The PDK used here is ASAP7 with modified .lib files: the timing, capacitance and power values were changed, while the .lef, .gds and wire RC files are unchanged. All results below are for the modified .lib, and differ from what the original PDK gives.

[src/rtl/tt_sweep_if.sv]
// rtl/tt_sweep_if.sv - host/gate handshake bundle for the truth-table sweep controller
interface tt_sweep_if;
  logic       start;
  logic       abort;
  logic [2:0] gate_in;
  logic       gate_out;
  logic       busy;
  logic       done;
  logic [7:0] result;
  logic       match;
  logic       glitch;

  // Sweep controller side
  modport slave (
    input  start, abort, gate_out,
    output gate_in, busy, done, result, match, glitch
  );

  // Host plus gate-under-test side
  modport master (
    output start, abort, gate_out,
    input  gate_in, busy, done, result, match, glitch
  );
endinterface

[src/rtl/tt_sweep_ctrl.sv]
// rtl/tt_sweep_ctrl.sv - sweeps a 3-input gate through all rows and captures its truth-table code
module tt_sweep_ctrl #(
  parameter logic [7:0] EXPECTED = 8'h08,
  parameter int         SETTLE   = 4
) (
  input  logic       clk,
  input  logic       reset,
  tt_sweep_if.slave  bus
);

  typedef enum logic [1:0] {
    ST_IDLE,
    ST_SETTLE,
    ST_SAMPLE,
    ST_DONE
  } state_t;

  localparam logic [7:0] CNT_LAST = 8'(SETTLE - 1);

  state_t     state_q, state_d;
  logic [2:0] row_q;
  logic [7:0] cnt_q;
  logic       last_out_q;
  logic [2:0] gate_in_q;
  logic       busy_q;
  logic       done_q;
  logic [7:0] result_q;
  logic       match_q;
  logic       glitch_q;

  // State register
  always_ff @(posedge clk) begin
    if (reset) state_q <= ST_IDLE;
    else       state_q <= state_d;
  end

  // Next-state: abort beats every forward transition once a sweep is running
  always_comb begin
    state_d = state_q;
    case (state_q)
      ST_IDLE:   if (bus.start) state_d = ST_SETTLE;
      ST_SETTLE: begin
        if (bus.abort)             state_d = ST_IDLE;
        else if (cnt_q == CNT_LAST) state_d = ST_SAMPLE;
      end
      ST_SAMPLE: begin
        if (bus.abort)          state_d = ST_IDLE;
        else if (row_q == 3'd7) state_d = ST_DONE;
        else                    state_d = ST_SETTLE;
      end
      ST_DONE:   state_d = ST_IDLE;
      default:   state_d = ST_IDLE;
    endcase
  end

  // Datapath: row/settle counters, capture of gate_out and registered outputs
  always_ff @(posedge clk) begin
    if (reset) begin
      row_q      <= 3'd0;
      cnt_q      <= 8'd0;
      last_out_q <= 1'b0;
      gate_in_q  <= 3'd0;
      busy_q     <= 1'b0;
      done_q     <= 1'b0;
      result_q   <= 8'd0;
      match_q    <= 1'b0;
      glitch_q   <= 1'b0;
    end else begin
      done_q <= 1'b0;
      if (state_q != ST_IDLE && bus.abort) begin
        busy_q    <= 1'b0;
        gate_in_q <= 3'd0;
        result_q  <= 8'd0;
        match_q   <= 1'b0;
      end else begin
        case (state_q)
          ST_IDLE: begin
            if (bus.start) begin
              row_q     <= 3'd0;
              cnt_q     <= 8'd0;
              result_q  <= 8'd0;
              match_q   <= 1'b0;
              glitch_q  <= 1'b0;
              busy_q    <= 1'b1;
              gate_in_q <= 3'd0;
            end
          end
          ST_SETTLE: begin
            cnt_q      <= cnt_q + 8'd1;
            last_out_q <= bus.gate_out;
          end
          ST_SAMPLE: begin
            // Row k lands in bit 7-k so the code reads like the gate module names
            result_q[3'd7 - row_q] <= bus.gate_out;
            if (bus.gate_out != last_out_q) glitch_q <= 1'b1;
            if (row_q != 3'd7) begin
              row_q     <= row_q + 3'd1;
              cnt_q     <= 8'd0;
              gate_in_q <= row_q + 3'd1;
            end
          end
          ST_DONE: begin
            done_q    <= 1'b1;
            busy_q    <= 1'b0;
            match_q   <= (result_q == EXPECTED);
            gate_in_q <= 3'd0;
          end
          default: ;
        endcase
      end
    end
  end

  assign bus.gate_in = gate_in_q;
  assign bus.busy    = busy_q;
  assign bus.done    = done_q;
  assign bus.result  = result_q;
  assign bus.match   = match_q;
  assign bus.glitch  = glitch_q;

endmodule
[src/flat_wrapper.sv]
// flat-port wrapper written by rule: the top's interface ports become plain ports
module tt_sweep_ctrl_flat 
#(
  parameter logic [7:0] EXPECTED = 8'h08,
  parameter int         SETTLE   = 4
)
  (clk, reset, bus_start, bus_abort, bus_gate_out, bus_gate_in, bus_busy, bus_done, bus_result, bus_match, bus_glitch);
  tt_sweep_if bus_i ();
  input  logic clk;
  input  logic reset;
  input wire logic [$bits(bus_i.start)-1:0] bus_start;
  input wire logic [$bits(bus_i.abort)-1:0] bus_abort;
  input wire logic [$bits(bus_i.gate_out)-1:0] bus_gate_out;
  output wire logic [$bits(bus_i.gate_in)-1:0] bus_gate_in;
  output wire logic [$bits(bus_i.busy)-1:0] bus_busy;
  output wire logic [$bits(bus_i.done)-1:0] bus_done;
  output wire logic [$bits(bus_i.result)-1:0] bus_result;
  output wire logic [$bits(bus_i.match)-1:0] bus_match;
  output wire logic [$bits(bus_i.glitch)-1:0] bus_glitch;
  assign bus_i.start = bus_start;
  assign bus_i.abort = bus_abort;
  assign bus_i.gate_out = bus_gate_out;
  assign bus_gate_in = bus_i.gate_in;
  assign bus_busy = bus_i.busy;
  assign bus_done = bus_i.done;
  assign bus_result = bus_i.result;
  assign bus_match = bus_i.match;
  assign bus_glitch = bus_i.glitch;
  tt_sweep_ctrl #(.EXPECTED(EXPECTED), .SETTLE(SETTLE)) u_core (.clk(clk), .reset(reset), .bus(bus_i));
endmodule
[config.mk]
export PLATFORM = asap7
export DESIGN_NAME = tt_sweep_ctrl_flat
export DESIGN_NICKNAME = d
export VERILOG_FILES = /design/src/rtl/tt_sweep_if.sv /design/src/rtl/tt_sweep_ctrl.sv /design/src/flat_wrapper.sv
export SDC_FILE = /design/constraint.sdc
export NUM_CORES = 1
export LEC_CHECK = 0
export BUFFER_PORTS_ARGS = -buffer_cell BUFx2_ASAP7_75t_R
export CAP_MARGIN = 20
export CORE_ASPECT_RATIO = 0.6
export CORE_MARGIN = 1.2
export CORE_UTILIZATION = 52
export CORNER = TC
export DETAILED_ROUTE_END_ITERATION = 10
export PLACE_DENSITY = 0.77
export SYNTH_ARGS = -nofsm -noshare
export SYNTH_HDL_FRONTEND = slang
export SYNTH_SLANG_ARGS = --single-unit
export TC_NLDM_LIB_FILES = /design/modified/asap7sc7p5t_AO_RVT_TT_nldm_211120.lib /design/modified/asap7sc7p5t_INVBUF_RVT_TT_nldm_220122.lib /design/modified/asap7sc7p5t_OA_RVT_TT_nldm_211120.lib /design/modified/asap7sc7p5t_SIMPLE_RVT_TT_nldm_211120.lib /design/modified/asap7sc7p5t_SEQ_RVT_TT_nldm_220123.lib
[constraint.sdc]
# times in ps, capacitances in fF
create_clock -name clk -period 200 [get_ports clk]
set_clock_uncertainty 10 [all_clocks]
set_input_delay 10 -clock clk [delete_from_list [all_inputs] [get_ports clk]]
set_output_delay 10 -clock clk [all_outputs]
set_load 2 [all_outputs]
[asap7_excerpts/config.mk]
# Excerpt of asap7/config.mk
# A value set with ?= is a default, which the design's own settings replace.
export DONT_USE_CELLS          = *x1p*_ASAP7* *xp*_ASAP7*
export DONT_USE_CELLS          += SDF* ICG*
export IO_PLACER_H             ?= M4
export IO_PLACER_V             ?= M5
export PLACE_DENSITY ?= 0.60
export MIN_ROUTING_LAYER       ?= M2
export MIN_CLK_ROUTING_LAYER   ?= M4
export MAX_ROUTING_LAYER       ?= M7
[asap7_excerpts/tech.lef]
# Excerpt of asap7/lef/asap7_tech_1x_201209.lef
LAYER M1
  TYPE ROUTING ;
  DIRECTION VERTICAL ;
  PITCH 0.036 ;
  WIDTH 0.018 ;
END M1
LAYER M2
  TYPE ROUTING ;
  DIRECTION HORIZONTAL ;
  WIDTH 0.018 ;
  PITCH 0.045 0.036 ;
END M2
LAYER M3
  TYPE ROUTING ;
  DIRECTION VERTICAL ;
  PITCH 0.036 ;
  WIDTH 0.018 ;
END M3
LAYER M4
  TYPE ROUTING ;
  DIRECTION HORIZONTAL ;
  PITCH 0.048 ;
  WIDTH 0.024 ;
END M4
LAYER M5
  TYPE ROUTING ;
  DIRECTION VERTICAL ;
  PITCH 0.048 ;
  WIDTH 0.024 ;
END M5
LAYER M6
  TYPE ROUTING ;
  DIRECTION HORIZONTAL ;
  PITCH 0.064 ;
  WIDTH 0.032 ;
END M6
LAYER M7
  TYPE ROUTING ;
  DIRECTION VERTICAL ;
  PITCH 0.064 ;
  WIDTH 0.032 ;
  TYPE ROUTING ;
  DIRECTION VERTICAL ;
END M7
# Excerpt of asap7/lef/asap7sc7p5t_28_R_1x_220121a.lef
SITE asap7sc7p5t
  CLASS CORE ;
  SIZE 0.054 BY 0.270 ;
END asap7sc7p5t
[asap7_excerpts/setRC.tcl]
# Excerpt of asap7/setRC.tcl
# kohm/um and fF/um, for estimates until the routed wires are extracted.
set_layer_rc -layer M2 -resistance 4.62311E-02 -capacitance 1.84542E-01
set_layer_rc -layer M3 -resistance 3.63251E-02 -capacitance 1.53955E-01
set_layer_rc -layer M4 -resistance 2.03083E-02 -capacitance 1.89434E-01
set_layer_rc -layer M5 -resistance 1.93005E-02 -capacitance 1.71593E-01
set_layer_rc -layer M6 -resistance 1.18619E-02 -capacitance 1.76146E-01
set_layer_rc -layer M7 -resistance 1.25311E-02 -capacitance 1.47030E-01
set_wire_rc -signal -resistance 3.23151E-02 -capacitance 1.73323E-01
set_wire_rc -clock -resistance 5.13971E-02 -capacitance 1.44549E-01
[asap7_excerpts/modified/cells.lib]
/* Modified .lib (not the original ASAP7 values) */
/* An excerpt, not the whole library; the values are the modified ones that the flow read. Cells:
   for some kinds of gate, the type with the most instances after synthesis of run 1. It also covers
   part of the worst setup path after synthesis of run 1. Some of that path's arcs have their delay
   table, with only the index points near the path's slews and loads. Where several tables fit an
   arc's edges, the slowest sets its delay; tables that set no delay on this path are left out. The
   other tables are samples, cut to their first index points. Units and nominal conditions, the same
   in each file, are given once. Other cells, attributes and tables are omitted. */
/* /design/modified/asap7sc7p5t_AO_RVT_TT_nldm_211120.lib (modified) */
library (asap7sc7p5t_AO_RVT_TT_nldm_211120) {
  delay_model : table_lookup;
  capacitive_load_unit (1,ff);
  leakage_power_unit : "1pW";
  time_unit : "1ps";
  voltage_unit : "1V";
  nom_voltage : 0.7;
  lu_table_template (delay_template_7x7_x1) {
    variable_1 : input_net_transition;
    variable_2 : total_output_net_capacitance;
  }
  cell (AO21x1_ASAP7_75t_R) {
    area : 0.08748;
    leakage_power () {
      value : 89.7864;
    }
    pin (Y) {
      direction : output;
      function : "(A1 * A2) + (B)";
      timing () {
        related_pin : "A1";
        timing_sense : positive_unate;
        timing_type : combinational;
        cell_rise (delay_template_7x7_x1) {
          index_1 ("5, 10, 20");
          index_2 ("0.72, 1.44");
          values ( \
            "12.1165, 14.4947", \
            "12.9216, 15.2986", \
            "14.4005, 16.78" \
          );
        }
      }
    }
    pin (A1) {
      direction : input;
      capacitance : 0.517103;
    }
    pin (A2) {
      direction : input;
      capacitance : 0.530119;
    }
    pin (B) {
      direction : input;
      capacitance : 0.530785;
    }
  }
}
/* /design/modified/asap7sc7p5t_INVBUF_RVT_TT_nldm_220122.lib (modified) */
library (asap7sc7p5t_INVBUF_RVT_TT_nldm_211120) {
  lu_table_template (delay_template_7x7_x1) {
    variable_1 : input_net_transition;
    variable_2 : total_output_net_capacitance;
  }
  cell (BUFx2_ASAP7_75t_R) {
    area : 0.0729;
    leakage_power () {
      value : 100.955;
    }
    pin (Y) {
      direction : output;
      function : "A";
      timing () {
        related_pin : "A";
        timing_sense : positive_unate;
        timing_type : combinational;
        cell_fall (delay_template_7x7_x1) {
          index_1 ("10, 20, 40, 80");
          index_2 ("5.76, 11.52, 23.04");
          values ( \
            "16.2382, 21.7551, 32.5107", \
            "18.2488, 23.8238, 34.5741", \
            "22.0622, 27.6013, 38.3038", \
            "27.4175, 33.0163, 43.8116" \
          );
        }
      }
    }
    pin (A) {
      direction : input;
      capacitance : 0.486194;
    }
  }
  cell (INVx1_ASAP7_75t_R) {
    area : 0.04374;
    leakage_power () {
      value : 32.23;
    }
    pin (Y) {
      direction : output;
      function : "!A";
      timing () {
        related_pin : "A";
        timing_sense : negative_unate;
        timing_type : combinational;
        cell_rise (delay_template_7x7_x1) {
          index_1 ("5, 10, 20");
          index_2 ("0.72, 1.44");
          values ( \
            "4.69686, 6.69205", \
            "5.91556, 7.89881", \
            "7.88338, 10.3826" \
          );
        }
      }
    }
    pin (A) {
      direction : input;
      capacitance : 0.836903;
    }
  }
}
/* /design/modified/asap7sc7p5t_OA_RVT_TT_nldm_211120.lib (modified) */
library (asap7sc7p5t_OA_RVT_TT_nldm_211120) {
  lu_table_template (delay_template_7x7_x1) {
    variable_1 : input_net_transition;
    variable_2 : total_output_net_capacitance;
  }
  power_lut_template (power_template_7x7_x1) {
    variable_1 : input_transition_time;
    variable_2 : total_output_net_capacitance;
  }
  cell (OA211x2_ASAP7_75t_R) {
    area : 0.11664;
    pin (Y) {
      direction : output;
      function : "(A1 * B * C) + (A2 * B * C)";
      timing () {
        related_pin : "C";
        timing_sense : positive_unate;
        timing_type : combinational;
        when : "(A1 * A2 * B)";
        cell_fall (delay_template_7x7_x1) {
          index_1 ("10, 20");
          index_2 ("2.88, 5.76, 11.52");
          values ( \
            "42.7264, 49.1665, 59.8445", \
            "46.1781, 52.5883, 63.3702" \
          );
        }
      }
    }
    pin (A1) {
      direction : input;
      capacitance : 0.673567;
    }
    pin (A2) {
      direction : input;
      capacitance : 0.713333;
    }
    pin (B) {
      direction : input;
      capacitance : 0.543461;
    }
    pin (C) {
      direction : input;
      capacitance : 0.558147;
    }
  }
  cell (OA21x2_ASAP7_75t_R) {
    area : 0.10206;
    leakage_power () {
      value : 83.5763;
    }
    pin (Y) {
      direction : output;
      function : "(A1 * B) + (A2 * B)";
      internal_power () {
        related_pin : "B";
        when : "(!A1 * A2)";
        rise_power (power_template_7x7_x1) {
          index_1 ("5, 10");
          index_2 ("1.44, 2.88");
          values ( \
            "0.178497, 0.187123", \
            "0.174692, 0.183058" \
          );
        }
      }
    }
    pin (A1) {
      direction : input;
      capacitance : 0.765464;
    }
    pin (A2) {
      direction : input;
      capacitance : 0.80715;
    }
    pin (B) {
      direction : input;
      capacitance : 0.790263;
    }
  }
}
/* /design/modified/asap7sc7p5t_SIMPLE_RVT_TT_nldm_211120.lib (modified) */
library (asap7sc7p5t_SIMPLE_RVT_TT_nldm_211120) {
  lu_table_template (delay_template_7x7_x1) {
    variable_1 : input_net_transition;
    variable_2 : total_output_net_capacitance;
  }
  power_lut_template (power_template_7x7_x1) {
    variable_1 : input_transition_time;
    variable_2 : total_output_net_capacitance;
  }
  cell (AND3x1_ASAP7_75t_R) {
    area : 0.08748;
    leakage_power () {
      value : 50.38;
    }
    pin (Y) {
      direction : output;
      function : "(A * B * C)";
      internal_power () {
        related_pin : "C";
        rise_power (power_template_7x7_x1) {
          index_1 ("5, 10");
          index_2 ("0.72, 1.44, 2.88");
          values ( \
            "0.135571, 0.141485, 0.147841", \
            "0.131113, 0.136756, 0.14315" \
          );
        }
      }
    }
    pin (A) {
      direction : input;
      capacitance : 0.648731;
    }
    pin (B) {
      direction : input;
      capacitance : 0.608317;
    }
    pin (C) {
      direction : input;
      capacitance : 0.607519;
    }
  }
  cell (AND3x2_ASAP7_75t_R) {
    area : 0.10206;
    pin (Y) {
      direction : output;
      function : "(A * B * C)";
      timing () {
        related_pin : "C";
        timing_sense : positive_unate;
        timing_type : combinational;
        cell_rise (delay_template_7x7_x1) {
          index_1 ("5, 10, 20");
          index_2 ("1.44, 2.88, 5.76");
          values ( \
            "27.0492, 31.0489, 37.7451", \
            "27.9962, 32.0153, 38.683", \
            "29.6668, 33.6778, 40.3581" \
          );
        }
      }
    }
    pin (A) {
      direction : input;
      capacitance : 0.649504;
    }
    pin (B) {
      direction : input;
      capacitance : 0.605886;
    }
    pin (C) {
      direction : input;
      capacitance : 0.642525;
    }
  }
  cell (NAND2x1_ASAP7_75t_R) {
    area : 0.08748;
    leakage_power () {
      value : 89.4108;
    }
    pin (Y) {
      direction : output;
      function : "(!A) + (!B)";
      timing () {
        related_pin : "B";
        timing_sense : negative_unate;
        timing_type : combinational;
        cell_rise (delay_template_7x7_x1) {
          index_1 ("10, 20");
          index_2 ("0.72, 1.44");
          values ( \
            "9.75552, 12.6419", \
            "12.7761, 16.1087" \
          );
        }
      }
    }
    pin (A) {
      direction : input;
      capacitance : 0.980281;
    }
    pin (B) {
      direction : input;
      capacitance : 0.980428;
    }
  }
  cell (NOR2x1_ASAP7_75t_R) {
    area : 0.08748;
    leakage_power () {
      value : 50.8789;
    }
    pin (Y) {
      direction : output;
      function : "(!A * !B)";
      timing () {
        related_pin : "A";
        timing_sense : negative_unate;
        timing_type : combinational;
        cell_rise (delay_template_7x7_x1) {
          index_1 ("5, 10, 20");
          index_2 ("0.72, 1.44, 2.88");
          values ( \
            "8.54645, 11.13, 16.2197", \
            "9.93105, 12.535, 17.6512", \
            "12.1294, 15.0269, 20.1705" \
          );
        }
      }
    }
    pin (A) {
      direction : input;
      capacitance : 1.35184;
    }
    pin (B) {
      direction : input;
      capacitance : 1.37319;
    }
  }
  cell (OR3x1_ASAP7_75t_R) {
    area : 0.08748;
    leakage_power () {
      value : 45.4418;
    }
    pin (Y) {
      direction : output;
      function : "(A) + (B) + (C)";
    }
    pin (A) {
      direction : input;
      capacitance : 0.567849;
    }
    pin (B) {
      direction : input;
      capacitance : 0.53094;
    }
    pin (C) {
      direction : input;
      capacitance : 0.531214;
    }
  }
  cell (OR5x1_ASAP7_75t_R) {
    area : 0.11664;
    pin (Y) {
      direction : output;
      function : "(A) + (B) + (C) + (D) + (E)";
      timing () {
        related_pin : "E";
        timing_sense : positive_unate;
        timing_type : combinational;
        cell_fall (delay_template_7x7_x1) {
          index_1 ("10, 20, 40");
          index_2 ("0.72, 1.44, 2.88");
          values ( \
            "36.2935, 39.8198, 45.5028", \
            "37.7635, 41.2939, 46.9722", \
            "40.2834, 43.8245, 49.4947" \
          );
        }
      }
    }
    pin (A) {
      direction : input;
      capacitance : 0.495995;
    }
    pin (B) {
      direction : input;
      capacitance : 0.45088;
    }
    pin (C) {
      direction : input;
      capacitance : 0.449286;
    }
    pin (D) {
      direction : input;
      capacitance : 0.449891;
    }
    pin (E) {
      direction : input;
      capacitance : 0.485706;
    }
  }
  cell (XNOR2x2_ASAP7_75t_R) {
    area : 0.16038;
    leakage_power () {
      value : 224.71;
    }
    pin (Y) {
      direction : output;
      function : "(A * B) + (!A * !B)";
      timing () {
        related_pin : "A";
        timing_sense : positive_unate;
        timing_type : combinational;
        when : "B";
        cell_rise (delay_template_7x7_x1) {
          index_1 ("5, 10");
          index_2 ("1.44, 2.88, 5.76");
          values ( \
            "16.9815, 19.8474, 24.769", \
            "17.8769, 20.7424, 25.665" \
          );
        }
      }
    }
    pin (A) {
      direction : input;
      capacitance : 1.03101;
    }
    pin (B) {
      direction : input;
      capacitance : 0.996769;
    }
  }
}
/* /design/modified/asap7sc7p5t_SEQ_RVT_TT_nldm_220123.lib (modified) */
library (asap7sc7p5t_SEQ_RVT_TT_nldm_220123) {
  lu_table_template (delay_template_7x7) {
    variable_1 : input_net_transition;
    variable_2 : total_output_net_capacitance;
  }
  power_lut_template (passive_power_template_7x1) {
    variable_1 : input_transition_time;
  }
  cell (DFFHQNx1_ASAP7_75t_R) {
    area : 0.2916;
    leakage_power () {
      value : 211.358;
    }
    pin (QN) {
      direction : output;
      function : "IQN";
      timing () {
        related_pin : "CLK";
        timing_sense : non_unate;
        timing_type : rising_edge;
        cell_fall (delay_template_7x7) {
          index_1 ("5, 10");
          index_2 ("1.44, 2.88");
          values ( \
            "46.0725, 53.6399", \
            "47.6535, 55.2216" \
          );
        }
      }
    }
    pin (CLK) {
      direction : input;
      capacitance : 0.574431;
      internal_power () {
        when : "(!D * !QN)";
        fall_power (passive_power_template_7x1) {
          index_1 ("5, 10, 20");
          values ( \
            "0.694343, 0.69019, 0.683052" \
          );
        }
      }
    }
    pin (D) {
      direction : input;
      capacitance : 0.676175;
    }
    ff (IQN,IQNN) {
      clocked_on : "CLK";
      next_state : "!D";
    }
  }
}
(results with the modified .lib)
Cells and area after synthesis of run 1, for the excerpt's cell types
Instances and area
  DFFHQNx1: number 29, area of all instances 8.456 um^2
  INVx1: number 25, area of all instances 1.094 um^2
  AND3x1: number 17, area of all instances 1.487 um^2
  OA21x2: number 13, area of all instances 1.327 um^2
  AO21x1: number 10, area of all instances 0.875 um^2
  NAND2x1: number 10, area of all instances 0.875 um^2
  OR3x1: number 10, area of all instances 0.875 um^2
  NOR2x1: number 8, area of all instances 0.700 um^2
  BUFx2: number 7, area of all instances 0.510 um^2
  OA211x2: number 5, area of all instances 0.583 um^2
  AND3x2: number 2, area of all instances 0.204 um^2
  XNOR2x2: number 1, area of all instances 0.160 um^2
  OR5x1: number 1, area of all instances 0.117 um^2
  types not in the excerpt (14): number 40, area of all instances 5.132 um^2
  total: number 178, area of all instances 22.395 um^2

Slew, load and delay along the worst setup path after synthesis of run 1
Ideal clock, no wire load.
Launch
  path kind: reg2reg
  launch clock arrival: 0.0 ps
Arcs
  DFFHQNx1: timing arc CLK -> QN, transitions rise -> fall, input transition 0.0 ps, fanout 3, output load 2.67 fF, cell delay 51.0 ps
  BUFx2: timing arc A -> Y, transitions fall -> fall, input transition 30.5 ps, fanout 10, output load 6.27 fF, cell delay 20.8 ps
  OA211x2: timing arc C -> Y, transitions fall -> fall, input transition 14.6 ps, fanout 5, output load 3.46 fF, cell delay 45.6 ps
  OR5x1: timing arc E -> Y, transitions fall -> fall, input transition 22.4 ps, fanout 2, output load 1.57 fF, cell delay 42.1 ps
  NAND2x1: timing arc B -> Y, transitions fall -> rise, input transition 17.7 ps, fanout 1, output load 0.64 fF, cell delay 11.7 ps
  AND3x2: timing arc C -> Y, transitions rise -> rise, input transition 17.2 ps, fanout 1, output load 0.68 fF, cell delay 27.1 ps
At the end point
  arrival: 198.3 ps
  data required time: 171.7 ps
  slack: -26.6 ps

(results with the modified .lib)
==> flow_summary.yaml, run 1 <==
logic_synthesis:
  async_reset_ff_frac: 0
  synth-seq-cells: 29
  synth_nets: 183
  ys_seq_area_frac: 0.378
  synth_cell_types: 27
  synth_area_um2: 22.4
  synth_top_flop_cell: "DFFHQNx1"
  postSynthAreaPerCell_um2: 0.126
  synthCells: 178
  ys_warn_count: 1
pwr:
  ir_worst_vdd_uv: 4870
  powerDensity_mw_per_mm2: 15600
  leakage_nw: 22.2
  p_total_w: 0.000461
clocking:
  clkLatencyLatePin_ps: 28
  cts_sinks: 29
  htree_num_levels: 2
  cts_buffers: 5
  ctsLongestPathBuffers: 2
  ctsRootBufferMaster: "BUFx2"
  path_clk_slew_ps: 18
  tritoncts: "done"
sta:
  final_max_slew_viol_count: 0
  finalSetupViolations: 7
  max_slew_margin: 0.813
  clock.fmax_mhz: 4760
  finalCritPeriodShare: 1.05
  rsz0062_at_grt: "true"
  finalHoldViolCount: 0
  tightest_slew_ps: 59.9
  fin_crit_ps: 210
  finalWorstSetupSlack_ps: -10.1
grt:
  grt_first_pass_wirelength_um: 748
  grt_max_degree: 15
  grt.overflow.total: 0
  grtUsageTotal: 0.0719
  first_global_vias: 1605
floorplanning:
  die_h_um: 7.48
  die_w_um: 10.9
  coreArea_um2: 40.9
  ios: 20
  dieArea_um2: 81.4
  start_util: 0.547
  rows: 18
drt:
  first_pass_iters: 2
  postRouteAntennaNets: 0
  via_count: 1851
  drt_iter0_drc: 44
  wl_um: 475
  vias_per_cell: 6.63
  wire_per_inst_um: 1.70
  drc: 0
critical_path:
  criticalPathCategory: "reg2reg"
  cp-end-kind: "flip-flop"
  cp_top_family: "simple AND/OR/NAND/NOR gates"
  path_cells: "BUFx3, NOR3x2, OA211x2, OR4x1, NAND2x1, AND3x2"
  critical_path_depth: 6
  critPathMaxFanout: 4
  required_ps: 207
  cp-start-kind: "flip-flop"
  slowest_delay_ps: 50
  arrival_ps: 217
  crit_buf_inv: 1
  slowest_stage: "DFFHQNx1"
  reg2reg_depth: 6
  r2r_setup_slack_ps: -10
outcome:
  violations: "setup timing"
  status: "finished, violations left"
flow_run:
  maxCapViolCount: 0
placement:
  gp_congestion: 0.578
  place_ws_ps: -22.3
  placed_cell_area_um2: 26.8
  dp_hpwl_um: 352
  port_buffers: 19
finish:
  area_growth_pct: 31.8
  layout_commonest_cell: "BUFx3"
  nNetsFinal: 247
  fin_area_um2: 29.5
  num-fill-cells: 189
  drive_gt1_frac: 0.481
  final_cell_mix: "BUFx3 (38), BUFx2 (30), DFFHQNx1 (29)"
  num_antenna_cells: 0
  regArea_um2: 8.46
  multi_input_area_um2: 12.3
min_path:
  hold_depth: 5
  holdCritPathClass: "in2reg"
==> Yosys cell counts, types with 2 or more instances <==
library cell	count	area, um2
OR4x1	3	0.306
AND2x2	8	0.700
DFFHQNx1	29	8.46
AND5x1	2	0.233
AO21x1	10	0.875
AOI211x1	9	1.57
OA21x2	13	1.33
BUFx6f	2	0.292
BUFx4f	2	0.233
OR3x1	10	0.875
AND3x2	2	0.204
OR2x2	3	0.262
INVx1	25	1.09
NOR2x1	8	0.700
BUFx2	7	0.510
AND4x1	3	0.306
NAND2x1	10	0.875
OAI21x1	2	0.233
OA211x2	5	0.583
AND3x1	17	1.49
AOI21x1	2	0.233
==> area by class of cell <==
type | count | area share
inverter | 25 | 0.0375
timing repair buffer | 68 | 0.198
sequential | 29 | 0.286
tap | 36 | 0.0356
clock buffer | 8 | 0.0242
multi-input combinational | 113 | 0.418
==> worst reg2reg max path, delay by kind of cell, from the launching register on <==
family / cells / stage delay, ps
AND/OR/NAND/NOR: 4 / 88
flip-flops: 1 / 50
AO/OA/AOI/OAI: 1 / 37
buffers and inverters: 1 / 14
==> timing repair <==
item                                    CTS  global route
endpoints found under the setup margin    9            15
hold endpoints to repair                  5             0
resized for setup                         4             9
hold buffers                              6             0
pin swaps                                10            13
setup buffers                             5             5
==> flip-flops by register name (all words and copies together) (netlist names) <==
| signal | count |
|---|---|
| u_core.last_out_q | 1 |
| u_core.state_q | 2 |
| u_core.bus.busy | 1 |
| u_core.row_q | 3 |
| u_core.bus.glitch | 1 |
| u_core.bus.done | 1 |
| u_core.bus.match | 1 |
| u_core.bus.result | 8 |
| u_core.bus.gate_in | 3 |
| u_core.cnt_q | 8 |
==> final timing paths <==
kind	startpoint	to
max	u_core.row_q[2]	u_core.cnt_q[2]
min	reset	u_core.cnt_q[6]
max reg2reg	u_core.row_q[2]	u_core.cnt_q[2]
min reg2reg	u_core.bus.glitch	u_core.bus.glitch
==> layer usage <==
layer | vias to the layer above | wire [um] | global-route usage
M1 | 733 | - | -
M6 | 0 | 0 | 0
M3 | 142 | 202 | 0.121
M4 | 16 | 59 | 0.0276
M2 | 960 | 201 | 0.182
M7 | - | 0 | 0
M5 | 0 | 13 | 0.0216
==> metrics by stage <==
| step | std cells | hold WS, ps | setup TNS, ps | util |
|---|---|---|---|---|
| after floorplan | 178 | 7.60 | -73.3 | - |
| after global placement | 255 | 8.78 | -82.5 | 0.655 |
| after detailed placement | 255 | 9.59 | -111 | 0.655 |
| after CTS | 274 | 1.71 | -32.9 | 0.697 |
| after global routing | 279 | 1.11 | -82.4 | 0.721 |
| final | 279 | 1.93 | -45.4 | 0.721 |
==> power by group <==
| part | switching, W | internal [W] |
|---|---|---|
| sequential | 0.00000218 | 0.000214 |
| combinational | 0.0000359 | 0.0000439 |
| clock | 0.0000644 | 0.000101 |
==> cell families (layout without fill, tap and decap cells) <==
group	count (synthesis)	count (layout)	share of synthesized area
compound gates	42	42	0.222
xor+xnor	2	2	0.0143
buf+inv	36	101	0.0951
flops	29	29	0.378
simple gates	69	69	0.291
(Power assumes the default switching activity.)
==> inputs of run 2 (changes only) <==
Settings changed: CORE_UTILIZATION 52 to 25, PLACE_DENSITY 0.77 to default, TNS_END_PERCENT from default to 50.
(results with the modified .lib)
==> flow_summary.yaml, run 2 (synthesis results as in run 1) <==
clocking:
  tritoncts: "done"
  clkLatencyLatePin_ps: 31
  path_clk_slew_ps: 13
  htree_num_levels: 2
  cts_sinks: 29
  ctsRootBufferMaster: "BUFx4"
  ctsLongestPathBuffers: 2
  cts_buffers: 5
drt:
  vias_per_cell: 6.12
  first_pass_iters: 3
  drt_iter0_drc: 79
  wire_per_inst_um: 1.63
  drc: 0
  via_count: 1786
  postRouteAntennaNets: 0
  wl_um: 475
min_path:
  hold_depth: 5
  holdPathEnd: "u_core.state_q[0]"
  hp-start: "reset"
  holdCritPathClass: "in2reg"
grt:
  grt.overflow.total: 0
  first_global_vias: 1553
  grtUsageTotal: 0.0425
  grt_max_degree: 13
  grt_first_pass_wirelength_um: 758
floorplanning:
  ios: 20
  rows: 26
  dieArea_um2: 142
  coreArea_um2: 85.3
  die_w_um: 14.6
  start_util: 0.263
  die_h_um: 9.73
critical_path:
  criticalPathCategory: "reg2reg"
  regToRegStartpoint: "u_core.state_q[1]"
  r2r_end: "u_core.cnt_q[5]"
  cp-start-kind: "flip-flop"
  required_ps: 210
  arrival_ps: 217
  critPathMaxFanout: 4
  cp-end-kind: "flip-flop"
  r2r_setup_slack_ps: -6
  reg2reg_depth: 6
placement:
  port_buffers: 19
  gp_congestion: 0.554
  place_inst: 275
  dp_hpwl_um: 374
  placed_cell_area_um2: 27.7
sta:
  hold_ws_ps: 1.84
  clock.fmax_mhz: 4840
  finalSetupViolations: 5
  fin_crit_ps: 206
  finalCritPeriodShare: 1.03
  finalHoldViolCount: 0
  finalWorstSetupSlack_ps: -6.47
  max_slew_margin: 0.855
  rsz0062_at_grt: "true"
  tightest_slew_ps: 46.3
  final_max_slew_viol_count: 0
finish:
  num-fill-cells: 414
  nNetsFinal: 244
  layout_commonest_cell: "BUFx3"
  utilization: 0.347
  num_antenna_cells: 0
  final_cell_mix: "BUFx3 (36), DFFHQNx1 (29), INVx1 (25), BUFx2 (25), AND3x1 (16)"
  multi_input_area_um2: 12.2
  regArea_um2: 8.46
  drive_gt1_frac: 0.463
  finalNonFillerCells: 292
  area_growth_pct: 32.0
  fin_area_um2: 29.6
flow_run:
  maxCapViolCount: 0
pwr:
  ir_worst_vdd_uv: 4030
  powerDensity_mw_per_mm2: 15400
  leakage_nw: 21.3
outcome:
  status: "finished, violations left"
  violations: "setup timing"
-- run 2: cell types whose count changed in the layout (fill, tap and decap cells not counted), moves of 2 or more --
cell   change
BUFx2      -5
BUFx3      -2
BUFx4      +5
BUFx5      -3
INVx3      +2
-- run 2: layout make-up --
cell class              count  area share
clock inverters             3     0.00690
repair buffers             65       0.188
flip-flops and latches     29       0.286
well taps                  52      0.0513
inverters                  25      0.0370
multi-input cells         113       0.414
clock buffers               5      0.0173
-- run 2: timing repair --
action                     4_1_cts  5_1_grt
setup endpoints to repair        7       14
hold endpoints to repair         5        0
hold buffers                     6        0
gates resized for setup          1        3
setup buffers                    0        3
pin swaps                        3        4
-- run 2: worst max-delay path by stage --
stage                      startpoint              end  slack, ps  depth (start not counted)
finish              u_core.state_q[1]  u_core.cnt_q[5]         -6                          6
global route        u_core.state_q[1]  u_core.cnt_q[3]        -10                          6
CTS                 u_core.state_q[1]  u_core.cnt_q[3]        -10                          5
detailed placement  u_core.state_q[1]  u_core.cnt_q[3]        -21                          5
global placement    u_core.state_q[1]  u_core.cnt_q[3]        -18                          5
floorplan           u_core.state_q[0]  u_core.cnt_q[3]        -21                          5
-- run 2: per-stage QoR --
| step | power (W) | setup TNS, ps | setup WS (ps) |
|---|---|---|---|
| 6_report | 0.000456 | -28.1 | -6.47 |
| 5_1_grt | 0.000469 | -49.9 | -10.1 |
| 4_1_cts | 0.000458 | -52.1 | -9.81 |
| 3_5_place_dp | 0.000297 | -90.2 | -21.2 |
| 3_3_place_gp | 0.000297 | -70.1 | -17.5 |
| 2_1_floorplan | 0.000273 | -73.4 | -20.9 |
-- run 2: worst max-delay path: stages, from the launching register on --
cell and delay [ps]:
DFFHQNx1 43, BUFx3 13, OR2x2 18, OA211x2 36
OR3x1 35, OAI21x1 15, AND3x1 24
-- run 2: metal layers --
| layer | vias up | global-route usage | wire length (um) |
|---|---|---|---|
| M1 | 727 | - | - |
| M2 | 935 | 0.122 | 253 |
| M3 | 108 | 0.0557 | 166 |
| M4 | 16 | 0.0215 | 46 |
| M5 | 0 | 0.0118 | 9 |
| M6 | 0 | 0 | 0 |
| M7 | - | 0 | 0 |
-- run 2: where the power goes --
group	switching (W)	leakage, nW	internal [W]
Combinational	0.0000347	14.9	0.0000426
Clock	0.0000774	0.571	0.0000834
Sequential	0.00000212	5.87	0.000216
Total	0.000114	21.3	0.000342
==> inputs of run 3 (changes only) <==
Settings changed: ABC_AREA from default to 1.
(results with the modified .lib)
==> flow_summary.yaml, run 3 <==
outcome:
  status: "complete, no violations"
sta:
  finalSetupViolations: 0
  tightest_slew_ps: 60.7
  clock.fmax_mhz: 5260
  rsz0062_at_grt: "false"
  finalCritPeriodShare: 0.951
  fin_crit_ps: 190
  finalWorstSetupSlack_ps: 9.80
  final_max_slew_viol_count: 0
  max_slew_margin: 0.810
  finalHoldViolCount: 0
drt:
  via_count: 1987
  vias_per_cell: 5.88
  wire_per_inst_um: 1.64
  wl_um: 553
  drc: 0
  first_pass_iters: 2
  postRouteAntennaNets: 0
  drt_iter0_drc: 23
finish:
  layout_commonest_cell: "INVx1"
  final_cell_mix: "INVx1 (56), AOI21x1 (39), DFFHQNx1 (29)"
  area_growth_pct: 21.3
  drive_gt1_frac: 0.280
  nNetsFinal: 286
  num_antenna_cells: 0
  fin_area_um2: 32.1
logic_synthesis:
  synth_most_common_cell: "INVx1"
  yosysTopAreaCellShare: 0.320
  synth_top_flop_cell: "DFFHQNx1"
  synthCells: 236
  yosysTopAreaCell: "DFFHQNx1"
  synth_cell_types: 23
  synth_common_cells: "INVx1 (56), AOI21x1 (39), DFFHQNx1 (29), OR3x1 (20), NAND2x1 (16)"
  synth-seq-cells: 29
  synth_nets: 241
  ys_seq_area_frac: 0.320
  postSynthAreaPerCell_um2: 0.112
  async_reset_ff_frac: 0
  synth.area.top_cells: "DFFHQNx1 (32%), AOI21x1 (17%), INVx1 (9.3%)"
  synth_area_um2: 26.5
  ys_warn_count: 1
placement:
  dp_hpwl_um: 437
  gp_congestion: 0.552
  placed_cell_area_um2: 30.8
  place_ws_ps: 8.47
  port_buffers: 19
clocking:
  ctsResizeCount: 0
  clkLatencyLatePin_ps: 30
  ctsLongestPathBuffers: 2
  htree_num_levels: 2
  path_clk_slew_ps: 12
  cts_buffers: 5
  tritoncts: "done"
  cts_sinks: 29
  ctsRootBufferMaster: "BUFx4"
critical_path:
  regToRegStartpoint: "u_core.state_q[1]"
  cp-end-kind: "flip-flop"
  criticalPathCategory: "reg2reg"
  r2r_end: "u_core.cnt_q[5]"
  required_ps: 210
  critPathMaxFanout: 6
  r2r_setup_slack_ps: 10
  cp-start-kind: "flip-flop"
  cp-startpoint: "u_core.state_q[1]"
  arrival_ps: 201
  reg2reg_depth: 7
flow_run:
  maxCapViolCount: 0
pwr:
  ir_worst_vdd_uv: 3780
  p_total_w: 0.000539
  leakage_nw: 21.4
  powerDensity_mw_per_mm2: 16800
min_path:
  hold_depth: 4
  hp-start: "bus_gate_out"
  holdCritPathClass: "in2reg"
  holdPathEnd: "u_core.bus.result[4]"
grt:
  grt.overflow.total: 0
  grt_max_degree: 13
  grtUsageTotal: 0.0434
  grt_first_pass_wirelength_um: 893
  first_global_vias: 1792
floorplanning:
  dieArea_um2: 163
  rows: 28
  coreArea_um2: 100
  ios: 20
  start_util: 0.265
  die_w_um: 15.7
  die_h_um: 10.4
==> run 3: cell families after synthesis <==
| family | synth area share |
|---|---|
| compound gates | 0.289 |
| xor+xnor | 0.00606 |
| buf+inv | 0.132 |
| simple gates | 0.253 |
| flops | 0.320 |
==> run 3: worst max-delay path by stage <==
stage / endpoint / cells after the start
after floorplan: u_core.cnt_q[1] / 7
after global placement: u_core.state_q[1] / 7
after detailed placement: u_core.cnt_q[3] / 7
after CTS: u_core.cnt_q[5] / 7
after global routing: u_core.cnt_q[3] / 7
final: u_core.cnt_q[5] / 7
==> run 3: layout make-up <==
type                    count  area (um2)
multi-input cells         138        14.6
clock buffers               8       0.860
fillers                   474        67.9
flip-flops and latches     29        8.46
well taps                  56        1.63
repair buffers             48        3.95
inverters                  59        2.62
==> run 3: timing repair <==
item,in CTS,in global routing
hold buffers,6,0
setup buffers,0,0
endpoints found under the setup margin,0,0
hold endpoints to repair,10,0
==> run 3: routing by layer <==
layer / vias to the layer above / track usage / wire (um)
M2: 1058 / 0.124 / 302
M6: 0 / 0 / 0
M1: 838 / - / -
M5: 0 / 0.00709 / 8
M4: 12 / 0.0217 / 48
M7: - / 0 / 0
M3: 79 / 0.0612 / 194
==> run 3: critical path: stages, from the launching register on <==
cell,delay (ps)
DFFHQNx1,52
BUFx6f,14
AND2x4,20
NOR2x1,18
AOI21x1,28
AO31x2,21
NAND2x1,9
INVx1,6
==> run 3: through the flow <==
| step | instances | utilization | hold slack, ps | TNS (ps) |
|---|---|---|---|---|
| floorplan | 236 | - | 6.76 | -0.508 |
| global placement | 324 | 0.308 | 15.7 | 0 |
| detailed placement | 324 | 0.308 | 16.5 | 0 |
| CTS | 338 | 0.321 | 2.49 | 0 |
| global route | 338 | 0.321 | 4.40 | 0 |
| finish | 338 | 0.321 | 3.16 | 0 |
==> run 3: power breakdown <==
group / total, W / leakage, nW / switching [W] / internal (W)
Clock: 0.000200 / 0.782 / 0.0000662 / 0.000134
Sequential: 0.000225 / 5.88 / 0.00000473 / 0.000220
Combinational: 0.000114 / 14.7 / 0.0000614 / 0.0000522
